### src/rtl/shared_buf_max_scheduler.sv
// Sequential max-occupancy scheduler: scans a snapshot of the per-port counters
// one port per cycle from a round-robin pointer and reports the largest eligible port.
module shared_buf_max_scheduler #(
  parameter int NUM_PORT = 16,
  parameter int PORT_W   = 5,
  parameter int CNT_W    = 11
) (
  input  logic                      clk,
  input  logic                      rst,
  input  logic [NUM_PORT*CNT_W-1:0] cnt_vec,
  input  logic [NUM_PORT-1:0]       port_en,
  input  logic                      req_valid,
  output logic                      req_ready,
  output logic                      res_valid,
  input  logic                      res_ready,
  output logic [PORT_W-1:0]         res_port,
  output logic [CNT_W-1:0]          res_count,
  output logic                      res_none,
  output logic                      busy
);

  localparam logic [1:0] S_IDLE = 2'd0;
  localparam logic [1:0] S_SCAN = 2'd1;
  localparam logic [1:0] S_DONE = 2'd2;

  localparam logic [PORT_W-1:0] LAST_PORT = PORT_W'(NUM_PORT - 1);

  logic [1:0]                r_state;
  logic [NUM_PORT*CNT_W-1:0] r_snap_cnt;
  logic [NUM_PORT-1:0]       r_snap_en;
  logic [PORT_W-1:0]         r_idx;
  logic [PORT_W-1:0]         r_step;
  logic [PORT_W-1:0]         r_rr_ptr;
  logic                      r_best_found;
  logic [PORT_W-1:0]         r_best_port;
  logic [CNT_W-1:0]          r_best_cnt;
  logic                      r_res_valid;
  logic [PORT_W-1:0]         r_res_port;
  logic [CNT_W-1:0]          r_res_count;
  logic                      r_res_none;

  logic [CNT_W-1:0]  w_cur_cnt;
  logic              w_cur_en;
  logic              w_take;
  logic              w_new_found;
  logic [PORT_W-1:0] w_new_port;
  logic [CNT_W-1:0]  w_new_cnt;
  logic [PORT_W-1:0] w_idx_next;
  logic [PORT_W-1:0] w_rr_next;
  logic              w_scan_last;

  // Select the snapshot entry under the scan index; indices >= NUM_PORT never occur.
  always_comb begin
    w_cur_cnt = '0;
    w_cur_en  = 1'b0;
    for (int i = 0; i < NUM_PORT; i++) begin
      if (r_idx == PORT_W'(i)) begin
        w_cur_cnt = r_snap_cnt[i*CNT_W +: CNT_W];
        w_cur_en  = r_snap_en[i];
      end
    end
  end

  // Strictly-greater replacement keeps the earliest port in scan order on ties.
  assign w_take      = w_cur_en && (w_cur_cnt != '0) &&
                       (!r_best_found || (w_cur_cnt > r_best_cnt));
  assign w_new_found = r_best_found | w_take;
  assign w_new_port  = w_take ? r_idx : r_best_port;
  assign w_new_cnt   = w_take ? w_cur_cnt : r_best_cnt;
  assign w_idx_next  = (r_idx == LAST_PORT) ? '0 : r_idx + 1'b1;
  assign w_rr_next   = (r_res_port == LAST_PORT) ? '0 : r_res_port + 1'b1;
  assign w_scan_last = (r_step == LAST_PORT);

  always_ff @(posedge clk) begin
    if (rst) begin
      r_state      <= S_IDLE;
      r_snap_cnt   <= '0;
      r_snap_en    <= '0;
      r_idx        <= '0;
      r_step       <= '0;
      r_rr_ptr     <= '0;
      r_best_found <= 1'b0;
      r_best_port  <= '0;
      r_best_cnt   <= '0;
      r_res_valid  <= 1'b0;
      r_res_port   <= '0;
      r_res_count  <= '0;
      r_res_none   <= 1'b0;
    end else begin
      case (r_state)
        S_IDLE: begin
          if (req_valid) begin
            r_snap_cnt   <= cnt_vec;
            r_snap_en    <= port_en;
            r_idx        <= r_rr_ptr;
            r_step       <= '0;
            r_best_found <= 1'b0;
            r_best_port  <= '0;
            r_best_cnt   <= '0;
            r_state      <= S_SCAN;
          end
        end
        S_SCAN: begin
          r_best_found <= w_new_found;
          r_best_port  <= w_new_port;
          r_best_cnt   <= w_new_cnt;
          r_idx        <= w_idx_next;
          r_step       <= r_step + 1'b1;
          // The last comparison folds straight into the result registers.
          if (w_scan_last) begin
            r_state     <= S_DONE;
            r_res_valid <= 1'b1;
            r_res_none  <= !w_new_found;
            r_res_port  <= w_new_found ? w_new_port : '0;
            r_res_count <= w_new_found ? w_new_cnt : '0;
          end
        end
        S_DONE: begin
          if (res_ready) begin
            r_state     <= S_IDLE;
            r_res_valid <= 1'b0;
            if (!r_res_none) begin
              r_rr_ptr <= w_rr_next;
            end
          end
        end
        default: r_state <= S_IDLE;
      endcase
    end
  end

  assign req_ready = (r_state == S_IDLE);
  assign busy      = (r_state != S_IDLE);
  assign res_valid = r_res_valid;
  assign res_port  = r_res_port;
  assign res_count = r_res_count;
  assign res_none  = r_res_none;

endmodule

### config.mk
export PLATFORM = ihp-sg13g2
export DESIGN_NAME = shared_buf_max_scheduler
export DESIGN_NICKNAME = d
export VERILOG_FILES = /design/src/rtl/shared_buf_max_scheduler.sv
export SDC_FILE = /design/constraint.sdc
export NUM_CORES = 1
export LEC_CHECK = 0
export ABC_AREA = 1
export CAP_MARGIN = 40
export CELL_PAD_IN_SITES_DETAIL_PLACEMENT = 1
export CELL_PAD_IN_SITES_GLOBAL_PLACEMENT = 2
export CORE_MARGIN = 20
export CORE_UTILIZATION = 40
export CTS_CLUSTER_SIZE = 8
export DETAILED_ROUTE_END_ITERATION = 7
export DONT_BUFFER_PORTS = 1
export HOLD_SLACK_MARGIN = 0.03
export PLACE_DENSITY_LB_ADDON = 0.08
export SETUP_SLACK_MARGIN = 0.4
export SLEW_MARGIN = 30
export SYNTH_ARGS = -nofsm -noshare
export SYNTH_HDL_FRONTEND = slang
export SYNTH_SLANG_ARGS = --single-unit
export TNS_END_PERCENT = 50
### constraint.sdc
create_clock -name clk -period 2.7 [get_ports clk]
set_clock_uncertainty 0.15 [all_clocks]
set_input_delay 0.135 -clock clk [delete_from_list [all_inputs] [get_ports clk]]
set_output_delay 0.135 -clock clk [all_outputs]
set_load 0.05 [all_outputs]
After elaboration in Yosys (flattened, before gate mapping)
Index checks and enable logic that the tools add are counted.
Cells by class
  add/sub/neg operators: 3
  magnitude comparators: 1
  equal/unequal tests: 22
  mux-type cells: 54
  bitwise gates (word level): 2
  reduce and logical (&&, ||, !) cells: 17
Operators with widths (number)
  11-bit two-way mux: 19
  5-bit by 4-bit == test with 1-bit output (second input constant): 10
  5-bit two-way mux: 6
  5-bit case mux with 2 select lines: 3
  11-bit case mux with 2 select lines: 1
  5-bit by 3-bit == test with 1-bit output (second input constant): 4
  1-bit two-way mux: 19
  5-bit by 1-bit adder with 5-bit output (second input constant): 3
  11-bit > comparator: 1
  11-bit nonzero test: 1
  5-bit by 2-bit == test with 1-bit output (second input constant): 2
  3-bit AND reduction: 3
  2-bit two-way mux: 3
  2-bit != test (second input constant): 3
  2-bit case mux with 3 select lines: 1
  2-bit AND reduction: 3
  2-bit nonzero test: 3
  5-bit by 1-bit == test with 1-bit output (second input constant): 1
  5-bit logical NOT: 1
  1-bit case mux with 2 select lines: 2
  2-bit by 1-bit == test with 1-bit output (second input constant): 1
  2-bit == test (second input constant): 1
  1-bit logical AND: 2
  1-bit logical NOT: 2
  4 further kinds: 4
Storage, ports and cells
  bits in registers: 244
  input bits: 196
  output and inout bits: 20
  logic and storage cells: 112

Longest topological paths before layout
Gate-level depths: netlist of the first run.
  word-level depth: 22
  depth in mapped cells: 28
  gate-level depth less buffers: 25

Worst setup path after synthesis of the first run
No wires, ideal clock.
  path type: flip-flop to flip-flop
  start: reg r_idx[2]
  end: reg r_best_cnt[8]
  arrival time: 1.742 ns
  data required time: 2.424 ns
  slack: 0.682 ns
  stages on the path, launching flop included: 28
  buffers on the path: 3
  path through: dfrbpq_1 > inv_4 > nor2_2 > buf_4 > inv_4 > nor2_1 > buf_4 > nand2_1 > nand2_1 > nor2_1 > nand2_1 > nor2_2 > nand2_2 > nand2_2 > nor2_2 > nand3_1 > nand2_1 > nand2_2 > nand2_2 > nand2_2 > nand2_2 > nand2_2 > nand2_2 > nand2_2 > buf_8 > nand2_2 > nand3_1 > a21oi_1
On the way
  cells in the longest elaborated chain, start to end: 22
  elaborated cells between the ends (all ways): 55
  those cells by class: order compare (1); eq/ne (15); mux (34); reduce/logical (5)
RTL lines
  from (decl): RTL line 31  | logic [PORT_W-1:0] r_idx;
  from (signal assigned): RTL line 95  | r_idx <= r_rr_ptr;
  from (signal assigned): RTL line 107  | r_idx <= w_idx_next;
  5-bit logical NOT: RTL line 57  | if (r_idx == PORT_W'(i)) begin
  11-bit two-way mux (16 in series): RTL line 57
  11-bit > comparator or 11-bit nonzero test (tied branches): RTL line 66, 65
  1-bit logical OR or 1-bit logical AND (tied branches): RTL line 66, 65
  1-bit logical AND: RTL line 65  | assign w_take = w_cur_en && (w_cur_cnt != '0) &&
  11-bit two-way mux (*): RTL line 69  | assign w_new_cnt = w_take ? w_cur_cnt : r_best_cnt;
  11-bit case mux with 2 select lines (*): RTL line 90  | case (r_state)
  to (signal assigned): RTL line 106  | r_best_cnt <= w_new_cnt;
  to (decl): RTL line 36  | logic [CNT_W-1:0] r_best_cnt;
Mark *: on every way between the ends. The rest lies on a longest branch, timed or not.
A chain may end at the register's enable or synchronous reset.

Worst setup path after layout of the first run
  start: reg r_idx[4]
  end: reg r_res_count[8] (netlist: res_count[8])
On the way
  cells in the longest elaborated chain, start to end: 22
  elaborated cells between the ends (all ways): 56
  those cells by class: order compare (1); eq/ne (15); mux (34); bitwise (1); reduce/logical (5)
RTL lines
  5-bit logical NOT: RTL line 57
  11-bit two-way mux (16 in series): RTL line 57
  11-bit > comparator or 11-bit nonzero test (tied branches): RTL line 66, 65
  1-bit logical OR or 1-bit logical AND (tied branches): RTL line 66, 65
  1-bit logical AND: RTL line 65
  11-bit two-way mux or 1-bit OR (tied branches): RTL line 69, 67
  11-bit two-way mux (*): RTL line 115  | r_res_count <= w_new_found ? w_new_cnt : '0;
  to (signal assigned): RTL line 115
  to (decl): RTL line 39  | logic [CNT_W-1:0] r_res_count;
Marks and branches as above.

==> impl_metrics.json, run 1 <==
{
  "post_drt_via_cell_ratio": 5.59,
  "cts_made_buffers": 40,
  "arrival_ns": 2.63,
  "routed.top_layer": "Metal4",
  "grt_pass1_vias": 13100,
  "netlist_area_sq_um": 22700,
  "grt_usage_pct": 12.0,
  "wl_um": 71600,
  "h-tree-depth": 3,
  "drtAntennaViolNets": 0,
  "rsz0062_at_grt": "yes",
  "antenna_found_initial": 0,
  "yosys_most_used_dff": "dfrbpq_1",
  "status": "complete, but fails checks",
  "die_area_sq_um": 77400,
  "cp-start-kind": "flop",
  "tapCellCount": 0,
  "fin_util_pct": 54.9,
  "dieHeight_um": 278,
  "clockBufferDepth": 3,
  "wl_metal3_um": 31500,
  "relSlewSlack_pct": 75.7,
  "yosys_warnings": 1,
  "grt_pass1_wl_um": 103000,
  "worst_pin_slew_ns": 0.609,
  "setup_viol": 0,
  "drive_gt1_share_pct": 9.41,
  "path_clk_slew_ns": 0.03,
  "rows": 62,
  "cts_tree": "done",
  "power_leakage_nw": 1560,
  "max_cap_viol_count": 0,
  "hold_depth": 1,
  "grt_overflow": 0,
  "io_buffers": 0,
  "clkLatencyLatePin_ns": 0.30,
  "final_max_slew_viol_count": 0,
  "fmax_ghz": 0.384,
  "setup_tns_ns": 0,
  "yosys_register_bits": 244,
  "synthDominantCellAreaShare_pct": 52.6,
  "end_kind": "flop",
  "dieWidth_um": 278,
  "violations": "hold timing",
  "synth_cell_type_count": 30,
  "holdBufCountCts": 199,
  "cts_sinks": 244,
  "avgSynthCellArea_sq_um": 14.5,
  "ys_seq_area_share_pct": 52.6,
  "cp.required_ns": 2.72,
  "power_density_nw_per_um2": 309,
  "reg2reg_depth": 23,
  "worst-path-max-fanout": 8,
  "drc": 0,
  "num_vias": 12100,
  "wl_per_cell_um": 33.2,
  "drt-initial-drc-count": 621,
  "drv_fanout": 0,
  "fin_crit_sh_pct": 96.5,
  "gp_congestion": 0.542,
  "power_mw": 9.47,
  "antennaDiodeCount": 0,
  "grt_start_max_net_pins": 40,
  "dr_wl_metal4_um": 1570,
  "ir_drop_mv": 10.1,
  "drtPass1Iterations": 4,
  "io_pins": 216,
  "finalCriticalPeriod_ns": 2.61,
  "hold_slack_ns": -0.254,
  "area_delta_synth_final_pct": 35.0,
  "path_class": "flop to flop",
  "cts_root_buffer": "buf_8",
  "yosys.area.top_type": "dfrbpq_1",
  "syn_inst": 1562,
  "wirelength_metal2_um": 38600,
  "layout.nets": 2354,
  "initial_utilization_pct": 40.7,
  "core_sq_um": 55800,
  "yosys-top-cells-area": "dfrbpq_1, nand2_1, o21ai_1",
  "place_hpwl_um": 53700,
  "hold_violations": 32,
  "min_path_type": "input port to flop"
}
-- registers in the layout (all words and copies together) (netlist names) --
signal	flops
r_snap_cnt	176
r_snap_en	16
r_best_cnt	11
res_count	11
r_best_port	5
r_idx	5
r_rr_ptr	5
r_step	5
res_port	5
r_state	2
r_best_found	1
res_none	1
res_valid	1
-- cell usage in the layout (no fill, tap or decap), drive strengths merged, types with 16 or more instances in the layout --
cell type / count
nor3: 16
buf: 239
nand3: 71
nand2: 315
nor2b: 25
inv: 243
tiehi: 244
a22oi: 26
dlygate4sd3: 199
o21ai: 218
nor2: 111
dfrbpq: 244
a21oi: 177
-- metal layers --
metal   vias up  GRT usage [%]
Metal1     6180              -
Metal2     5723           29.7
Metal3      170           18.9
Metal4        0          0.367
Metal5        -              0
-- synth_stat cells, types with 12 or more instances --
cell type	number
nand2_1	284
dfrbpq_1	244
inv_1	232
o21ai_1	218
a21oi_1	177
nor2_1	84
nand3_1	71
buf_1	69
nand2_2	31
nor2_2	27
a22oi_1	26
nor2b_1	25
nand4_1	12
nor3_1	12
-- stage by stage --
step	std cells	worst slack (ns)	instance area (sq um)
3_5_place_dp	1872	-0.0838	24900
5_1_grt	2158	-0.0358	30600
2_1_floorplan	1805	0.682	24500
6_report	2158	0.0932	30600
4_1_cts	2148	0.227	30400
3_3_place_gp	1872	-0.111	24900
-- final timing paths --
check | start | end | slack, ns
worst min-delay path | rst | r_best_port[1] | -0.25
worst min register to register | r_snap_cnt[86] | r_snap_cnt[86] | 0.14
worst max-delay path | r_idx[4] | res_count[8] | 0.09
worst max register to register | r_idx[4] | res_count[8] | 0.09
-- critical path: stages, from the launching register on --
cell and delay (ns):
dfrbpq_2 0.20, buf_8 0.08, inv_4 0.03, nand3_1 0.05
buf_4 0.12, nor2_2 0.11, buf_1 0.11, a22oi_1 0.17
nand2_1 0.11, nor2_2 0.12, nand2_2 0.12, inv_1 0.10
nor2_1 0.05, o21ai_1 0.12, nor2b_2 0.15, nand2_2 0.06
nand2_2 0.03, nand2_2 0.04, nand2_2 0.04, nand2_2 0.10
buf_1 0.11, nand3_1 0.08, nand3_1 0.15, a21oi_1 0.10
-- logic make-up (layout without fill, tap and decap cells) --
group                  after synthesis  in the layout  share of synthesized area [%]
AO/OA/AOI/OAI                      425            425                           17.3
other                                1            244                         0.0320
buffers and inverters              328            681                           9.58
flip-flops                         244            244                           52.6
XOR/XNOR                             6              6                          0.383
AND/OR/NAND/NOR                    558            558                           20.1
-- area by class of cell --
type	instances	area (sq um)
Clock buffer	41	1660
Inverter	242	1370
Multi-Input combinational cell	989	8730
Timing Repair Buffer	397	5140
Sequential cell	244	12000
Tie cell	244	1770
Fill cell	3839	25100
Clock inverter	1	10.9
-- report_power, final --
group	switching, mW	internal (mW)	total (mW)
registers	0.114	5.18	5.30
logic	0.628	0.459	1.09
clock network	1.12	1.97	3.09
total	1.86	7.61	9.47
-- timing repair --
| item | CTS | global route |
|---|---|---|
| endpoints found under the setup margin | 34 | 36 |
| setup buffers | 35 | 10 |
| resized for setup | 36 | 34 |
| pin swaps | 28 | 20 |
| hold endpoints to repair | 234 | 32 |
No activity file was read; power rests on OpenSTA's default activity.
==> run 2: changes to the inputs <==
--- a/config.mk
+++ b/config.mk
@@ -5,12 +5,11 @@
 export SDC_FILE = /design/constraint.sdc
 export NUM_CORES = 1
 export LEC_CHECK = 0
-export ABC_AREA = 1
 export CAP_MARGIN = 40
 export CELL_PAD_IN_SITES_DETAIL_PLACEMENT = 1
 export CELL_PAD_IN_SITES_GLOBAL_PLACEMENT = 2
 export CORE_MARGIN = 20
-export CORE_UTILIZATION = 40
+export CORE_UTILIZATION = 41
 export CTS_CLUSTER_SIZE = 8
 export DETAILED_ROUTE_END_ITERATION = 7
 export DONT_BUFFER_PORTS = 1
==> impl_metrics.json, run 2 <==
{
  "routed.top_layer": "Metal5",
  "rsz0062_at_grt": "yes",
  "wl_metal3_um": 32200,
  "min_path_type": "input port to flop",
  "syn_inst": 1516,
  "synthSimpleGateAreaFrac_pct": 25.7,
  "status": "complete, but fails checks",
  "cts_made_buffers": 40,
  "yosysMostFrequentCell": "nand2_1",
  "post_drt_via_cell_ratio": 5.99,
  "drc": 0,
  "tapCellCount": 0,
  "max_stage_delay_ns": 0.27,
  "crit_chain": "buf_8, buf_2, mux2_1, nand3_1, nand4_1, nor4_2, buf_1, nand2_2, or4_1, o21ai_1, buf_2, or2_1, nor4_1, or4_1, buf_8, o21ai_1",
  "initial_utilization_pct": 41.5,
  "end_kind": "flop",
  "wirelength_metal2_um": 39900,
  "reg_top3": "r_snap_cnt (176), r_snap_en (16)",
  "power_density_nw_per_um2": 299,
  "top_register": "r_snap_cnt",
  "synthDominantCellAreaShare_pct": 50.3,
  "cp.required_ns": 2.71,
  "setup_viol": 0,
  "area_delta_synth_final_pct": 35.0,
  "layout.nets": 2322,
  "wl_um": 74700,
  "h-tree-depth": 3,
  "io_pins": 216,
  "power_leakage_nw": 1590,
  "finalCriticalPeriod_ns": 2.54,
  "synth_cell_type_count": 38,
  "layout_common_cells": "nand2_1, tiehi, dfrbpq_1",
  "final_max_slew_viol_count": 0,
  "largest_reg_flops": 176,
  "r2r-start": "r_idx[1]",
  "core_sq_um": 57300,
  "dieHeight_um": 281,
  "hold_violations": 0,
  "avgSynthCellArea_sq_um": 15.7,
  "clkLatencyLatePin_ns": 0.30,
  "cts_root_buffer": "buf_8",
  "final_common_cell": "nand2_1",
  "ys_top_cells_by_count": "nand2_1, dfrbpq_1, a21oi_1",
  "gp_congestion": 0.546,
  "worstSetupStartpoint": "r_idx[1]",
  "yosys_most_used_dff": "dfrbpq_1",
  "place_hpwl_um": 54600,
  "violations": "fanout limit",
  "reg2reg_slack_ns": 0.16,
  "drive_gt1_share_pct": 7.71,
  "die_area_sq_um": 78900,
  "io_buffers": 0,
  "yosys-top-cells-area": "dfrbpq_1, nand2_1, a21oi_1",
  "antennaDiodeCount": 0,
  "fillers": 3815,
  "path_clk_slew_ns": 0.03,
  "synth_xor_area_share_pct": 0.549,
  "worst_pin_slew_ns": 0.523,
  "rows": 63,
  "power_mw": 9.59,
  "clockBufferDepth": 3,
  "yosys.area.top_type": "dfrbpq_1",
  "path_class": "flop to flop",
  "dieWidth_um": 281,
  "cts_sinks": 244,
  "ys_seq_area_share_pct": 50.3,
  "synth_comb_area_leader": "simple AND/OR/NAND/NOR gates",
  "grt_pass1_wl_um": 106000,
  "netlist_area_sq_um": 23800,
  "wl_per_cell_um": 35.1,
  "yosys_warnings": 1,
  "grt_start_max_net_pins": 215,
  "rr_endpoint": "r_best_cnt[5]",
  "grt_pass1_vias": 13400,
  "relSlewSlack_pct": 79.1,
  "synth_compound_area_share_pct": 13.5,
  "ir_drop_mv": 11.2,
  "hold_slack_ns": 0.109,
  "fin_crit_sh_pct": 94.2,
  "num_vias": 12700,
  "arrival_ns": 2.55,
  "cp-start-kind": "flop",
  "crit_slowest_cell": "nor4_2",
  "critPathCapture": "r_best_cnt[5]",
  "grt_overflow": 0,
  "yosys_register_bits": 244,
  "final.setup.worst_slack_ns": 0.156,
  "drtAntennaViolNets": 0,
  "cts_tree": "done",
  "drt-initial-drc-count": 743,
  "fmax_ghz": 0.393,
  "reg2reg_depth": 16,
  "grt_usage_pct": 11.8,
  "antenna_found_initial": 0,
  "worst-path-max-fanout": 8,
  "place_ws_ns": -0.209,
  "max_cap_viol_count": 0,
  "drtPass1Iterations": 5,
  "synthMuxAreaShare_pct": 3.32,
  "dr_wl_metal4_um": 2540,
  "drv_fanout": 4
}
[run 2: cell types whose count changed after synthesis, moves of 27 or more]
| cell | previous run | this run |
|---|---|---|
| nand2_1 | 284 | 428 |
| o21ai_1 | 218 | 44 |
| nor2_1 | 84 | 50 |
| nand2_2 | 31 | 1 |
| inv_1 | 232 | 27 |
| nor2_2 | 27 | 0 |
| a21oi_1 | 177 | 219 |
| mux2_1 | 0 | 33 |
| nand4_1 | 12 | 57 |
[run 2: worst min path at each step]
stage / slack, ns / to / from / cells past startpoint
after floorplan: 0.09 / r_snap_cnt[0] / cnt_vec[0] / 2
final: 0.11 / r_best_cnt[7] / rst / 5
after detailed placement: 0.1 / r_snap_cnt[52] / cnt_vec[52] / 2
after global placement: 0.09 / r_snap_cnt[126] / cnt_vec[126] / 2
after global routing: 0.12 / r_rr_ptr[4] / rst / 2
after CTS: -0.21 / r_snap_cnt[149] / rst / 1
[run 2: critical path, delay by kind of cell (launching register included)]
kind            cells  cell delay [ns]
mux                 1             0.18
compound gates      2             0.20
simple gates        8             1.09
flops               1             0.21
buf+inv             5             0.59
[run 2: final cells by class]
cell class              instances  area (sq um)  area share [%]
clock buffers                  41          1660            5.18
clock inverters                 1          10.9          0.0339
inverters                      28           154           0.481
multi-input cells            1108         10400            32.3
flip-flops and latches        244         12000            37.3
tie cells                     244          1770            5.52
repair buffers                460          6170            19.2
[run 2: kinds of logic after synthesis]
group	count (synthesis)
AO/OA/AOI/OAI	333
XOR/XNOR	9
buffers and inverters	163
flip-flops	244
multiplexers	38
other	1
AND/OR/NAND/NOR	728
[run 2: report_power, final]
| part | total (mW) | internal, mW | switching (mW) |
|---|---|---|---|
| clock | 3.07 | 1.97 | 1.10 |
| combinational | 1.23 | 0.566 | 0.661 |
| sequential | 5.29 | 5.17 | 0.127 |
[run 2: repair_timing]
action                                  in CTS  in global routing
gates cloned                                 0                  0
endpoints found under the setup margin      34                 49
pin swaps                                   28                 27
gates resized for setup                     56                 39
setup buffers                               27                 15
hold endpoints to repair                   214                 58
hold buffers                               223                  6
[run 2: metrics by stage]
step	instance area, sq um	cells	utilization [%]	setup TNS [ns]
final	32100	2126	56.0	0
after global routing	32100	2126	56.0	0
after CTS	31500	2105	55.0	0
after detailed placement	25700	1813	44.9	-4.20
after global placement	25700	1813	44.9	-2.10
after floorplan	25500	1759	-	0
[run 2: metal layers]
metal / vias up / global-route usage [%]
Metal4: 6 / 0.331
Metal3: 310 / 18.3
Metal5: - / 0
Metal2: 6033 / 30.0
Metal1: 6387 / -
==> run 3: changes to the inputs <==
--- a/config.mk
+++ b/config.mk
@@ -5,11 +5,11 @@
 export SDC_FILE = /design/constraint.sdc
 export NUM_CORES = 1
 export LEC_CHECK = 0
-export CAP_MARGIN = 40
+export CAP_MARGIN = 30
 export CELL_PAD_IN_SITES_DETAIL_PLACEMENT = 1
 export CELL_PAD_IN_SITES_GLOBAL_PLACEMENT = 2
 export CORE_MARGIN = 20
-export CORE_UTILIZATION = 41
+export CORE_UTILIZATION = 37
 export CTS_CLUSTER_SIZE = 8
 export DETAILED_ROUTE_END_ITERATION = 7
 export DONT_BUFFER_PORTS = 1
==> constraint.sdc (replaced) <==
create_clock -name clk -period 2.3 [get_ports clk]
set_clock_uncertainty 0.15 [all_clocks]
set_input_delay 0.345 -clock clk [delete_from_list [all_inputs] [get_ports clk]]
set_output_delay 0.345 -clock clk [all_outputs]
set_load 0.05 [all_outputs]
==> impl_metrics.json, run 3 (synthesized netlist as in run 2, its figures left out) <==
{
  "reg2reg_slack_ns": -0.26,
  "tapCellCount": 0,
  "grt_pass1_vias": 13300,
  "final_max_slew_viol_count": 0,
  "drtPass1Iterations": 4,
  "initial_utilization_pct": 37.7,
  "power_mw": 11.3,
  "path_class": "flop to flop",
  "layout.nets": 2348,
  "multi_input_area_sq_um": 10400,
  "min_path_type": "input port to flop",
  "relSlewSlack_pct": 84.2,
  "cp-start-kind": "flop",
  "grt_usage_pct": 11.0,
  "hold_violations": 14,
  "drc": 0,
  "place_hpwl_um": 57000,
  "clkLatencyLatePin_ns": 0.30,
  "drive_gt1_share_pct": 9.11,
  "arrival_ns": 2.58,
  "violations": "hold timing, setup timing",
  "die_area_sq_um": 86200,
  "fin_crit_sh_pct": 111,
  "ir_drop_mv": 10.5,
  "final_common_cell": "nand2_1",
  "setup_viol": 32,
  "gp_congestion": 0.545,
  "largest_reg_flops": 176,
  "cts_sinks": 244,
  "post_drt_via_cell_ratio": 5.84,
  "grt_start_max_net_pins": 215,
  "io_pins": 216,
  "hold_slack_ns": -0.0169,
  "rsz0062_at_grt": "yes",
  "max_cap_viol_count": 0,
  "final.setup.worst_slack_ns": -0.262,
  "cts_made_buffers": 40,
  "core_sq_um": 63100,
  "fillers": 4270,
  "worst-path-max-fanout": 7,
  "drt-initial-drc-count": 698,
  "cts_tree": "done",
  "power_leakage_nw": 1960,
  "fin_util_pct": 50.8,
  "wl_um": 73400,
  "cts_root_buffer": "buf_8",
  "worst_pin_slew_ns": 0.396,
  "drtAntennaViolNets": 0,
  "r2r-start": "r_idx[3]",
  "antennaDiodeCount": 0,
  "top_register": "r_snap_cnt",
  "wl_per_cell_um": 34.1,
  "seqCellArea_sq_um": 12000,
  "critPathCapture": "r_best_cnt[6]",
  "worstSetupStartpoint": "r_idx[3]",
  "drv_fanout": 0,
  "io_buffers": 0,
  "end_kind": "flop",
  "grt_overflow": 0,
  "dieHeight_um": 294,
  "finalCriticalPeriod_ns": 2.56,
  "h-tree-depth": 3,
  "num_vias": 12600,
  "power_density_nw_per_um2": 352,
  "grt_pass1_wl_um": 106000,
  "rr_endpoint": "r_best_cnt[6]",
  "fmax_ghz": 0.390,
  "layout_common_cells": "nand2_1, tiehi, dfrbpq_1",
  "antenna_found_initial": 0,
  "cp.required_ns": 2.31,
  "min_from": "rst",
  "path_clk_slew_ns": 0.03,
  "reg_top3": "r_snap_cnt (176), r_snap_en (16)",
  "status": "complete, but fails checks",
  "rows": 66,
  "area_delta_synth_final_pct": 34.7,
  "reg2reg_depth": 17,
  "dieWidth_um": 294,
  "clockBufferDepth": 3
}
==> run 3: cell count changes in the layout (fill, tap and decap cells not counted), moves of 3 or more <==
cell	before	now
nor3_1	9	12
nor3_2	5	2
buf_2	38	54
buf_8	30	44
dlygate4sd3_1	225	187
buf_1	153	192
buf_16	39	35
==> run 3: per-stage QoR <==
step | instance area (sq um) | hold WS [ns] | setup TNS, ns | setup slack, ns | instances
floorplan | 25600 | 0.103 | 0 | 0.141 | 1759
global placement | 26600 | 0.111 | -4.80 | -0.194 | 1879
detailed placement | 26600 | 0.121 | -6.11 | -0.219 | 1879
CTS | 31700 | 0.0336 | -4.82 | -0.196 | 2135
global route | 32000 | 0.0380 | -10.92 | -0.392 | 2152
finish | 32000 | -0.0169 | -6.43 | -0.262 | 2152
==> run 3: how the worst min path moves through the flow <==
stage | to | slack (ns) | depth (start not counted)
floorplan | r_best_port[4] | 0.10 | 2
global placement | r_best_port[4] | 0.11 | 2
detailed placement | r_best_port[4] | 0.12 | 2
CTS | r_snap_cnt[67] | 0.03 | 2
global route | r_snap_cnt[110] | 0.04 | 2
finish | r_snap_cnt[107] | -0.02 | 1
==> run 3: what timing repair did <==
action                                  in CTS  in global routing
setup buffers                               28                 16
gates resized for setup                     33                 35
endpoints found under the setup margin      34                 95
pin swaps                                   34                 48
gates cloned                                 0                  0
hold buffers                               186                  1
hold endpoints to repair                   186                  1
==> run 3: cell type report <==
class                      instances  area share, %
clock buffer                      41           5.19
clock inverter                     1         0.0340
inverter                          28          0.493
multi-input combinational       1108           32.3
sequential                       244           37.3
tie                              244           5.53
timing repair buffer             486           19.1
==> run 3: metal layers <==
layer / wire (um) / GRT usage [%]
Metal2: 39400 / 27.6
Metal3: 32000 / 17.2
Metal4: 2050 / 0.250
Metal5: 4 / 0
==> run 3: where the power goes <==
part	internal (mW)	switching, mW	total [mW]
Sequential	6.06	0.149	6.21
Clock	2.31	1.33	3.64
Combinational	0.688	0.746	1.43
==> run 3: critical path, cell delays in order, from the launching register on <==
cell	delay [ns]
dfrbpq_2	0.21
buf_8	0.09
buf_1	0.13
nand3b_1	0.19
buf_2	0.13
buf_1	0.07
o21ai_1	0.14
nor4_2	0.06
buf_2	0.10
buf_8	0.08
xnor2_1	0.09
buf_1	0.09
nor3_1	0.13
and4_1	0.22
nor4_2	0.06
or4_1	0.24
buf_2	0.12
o21ai_1	0.10
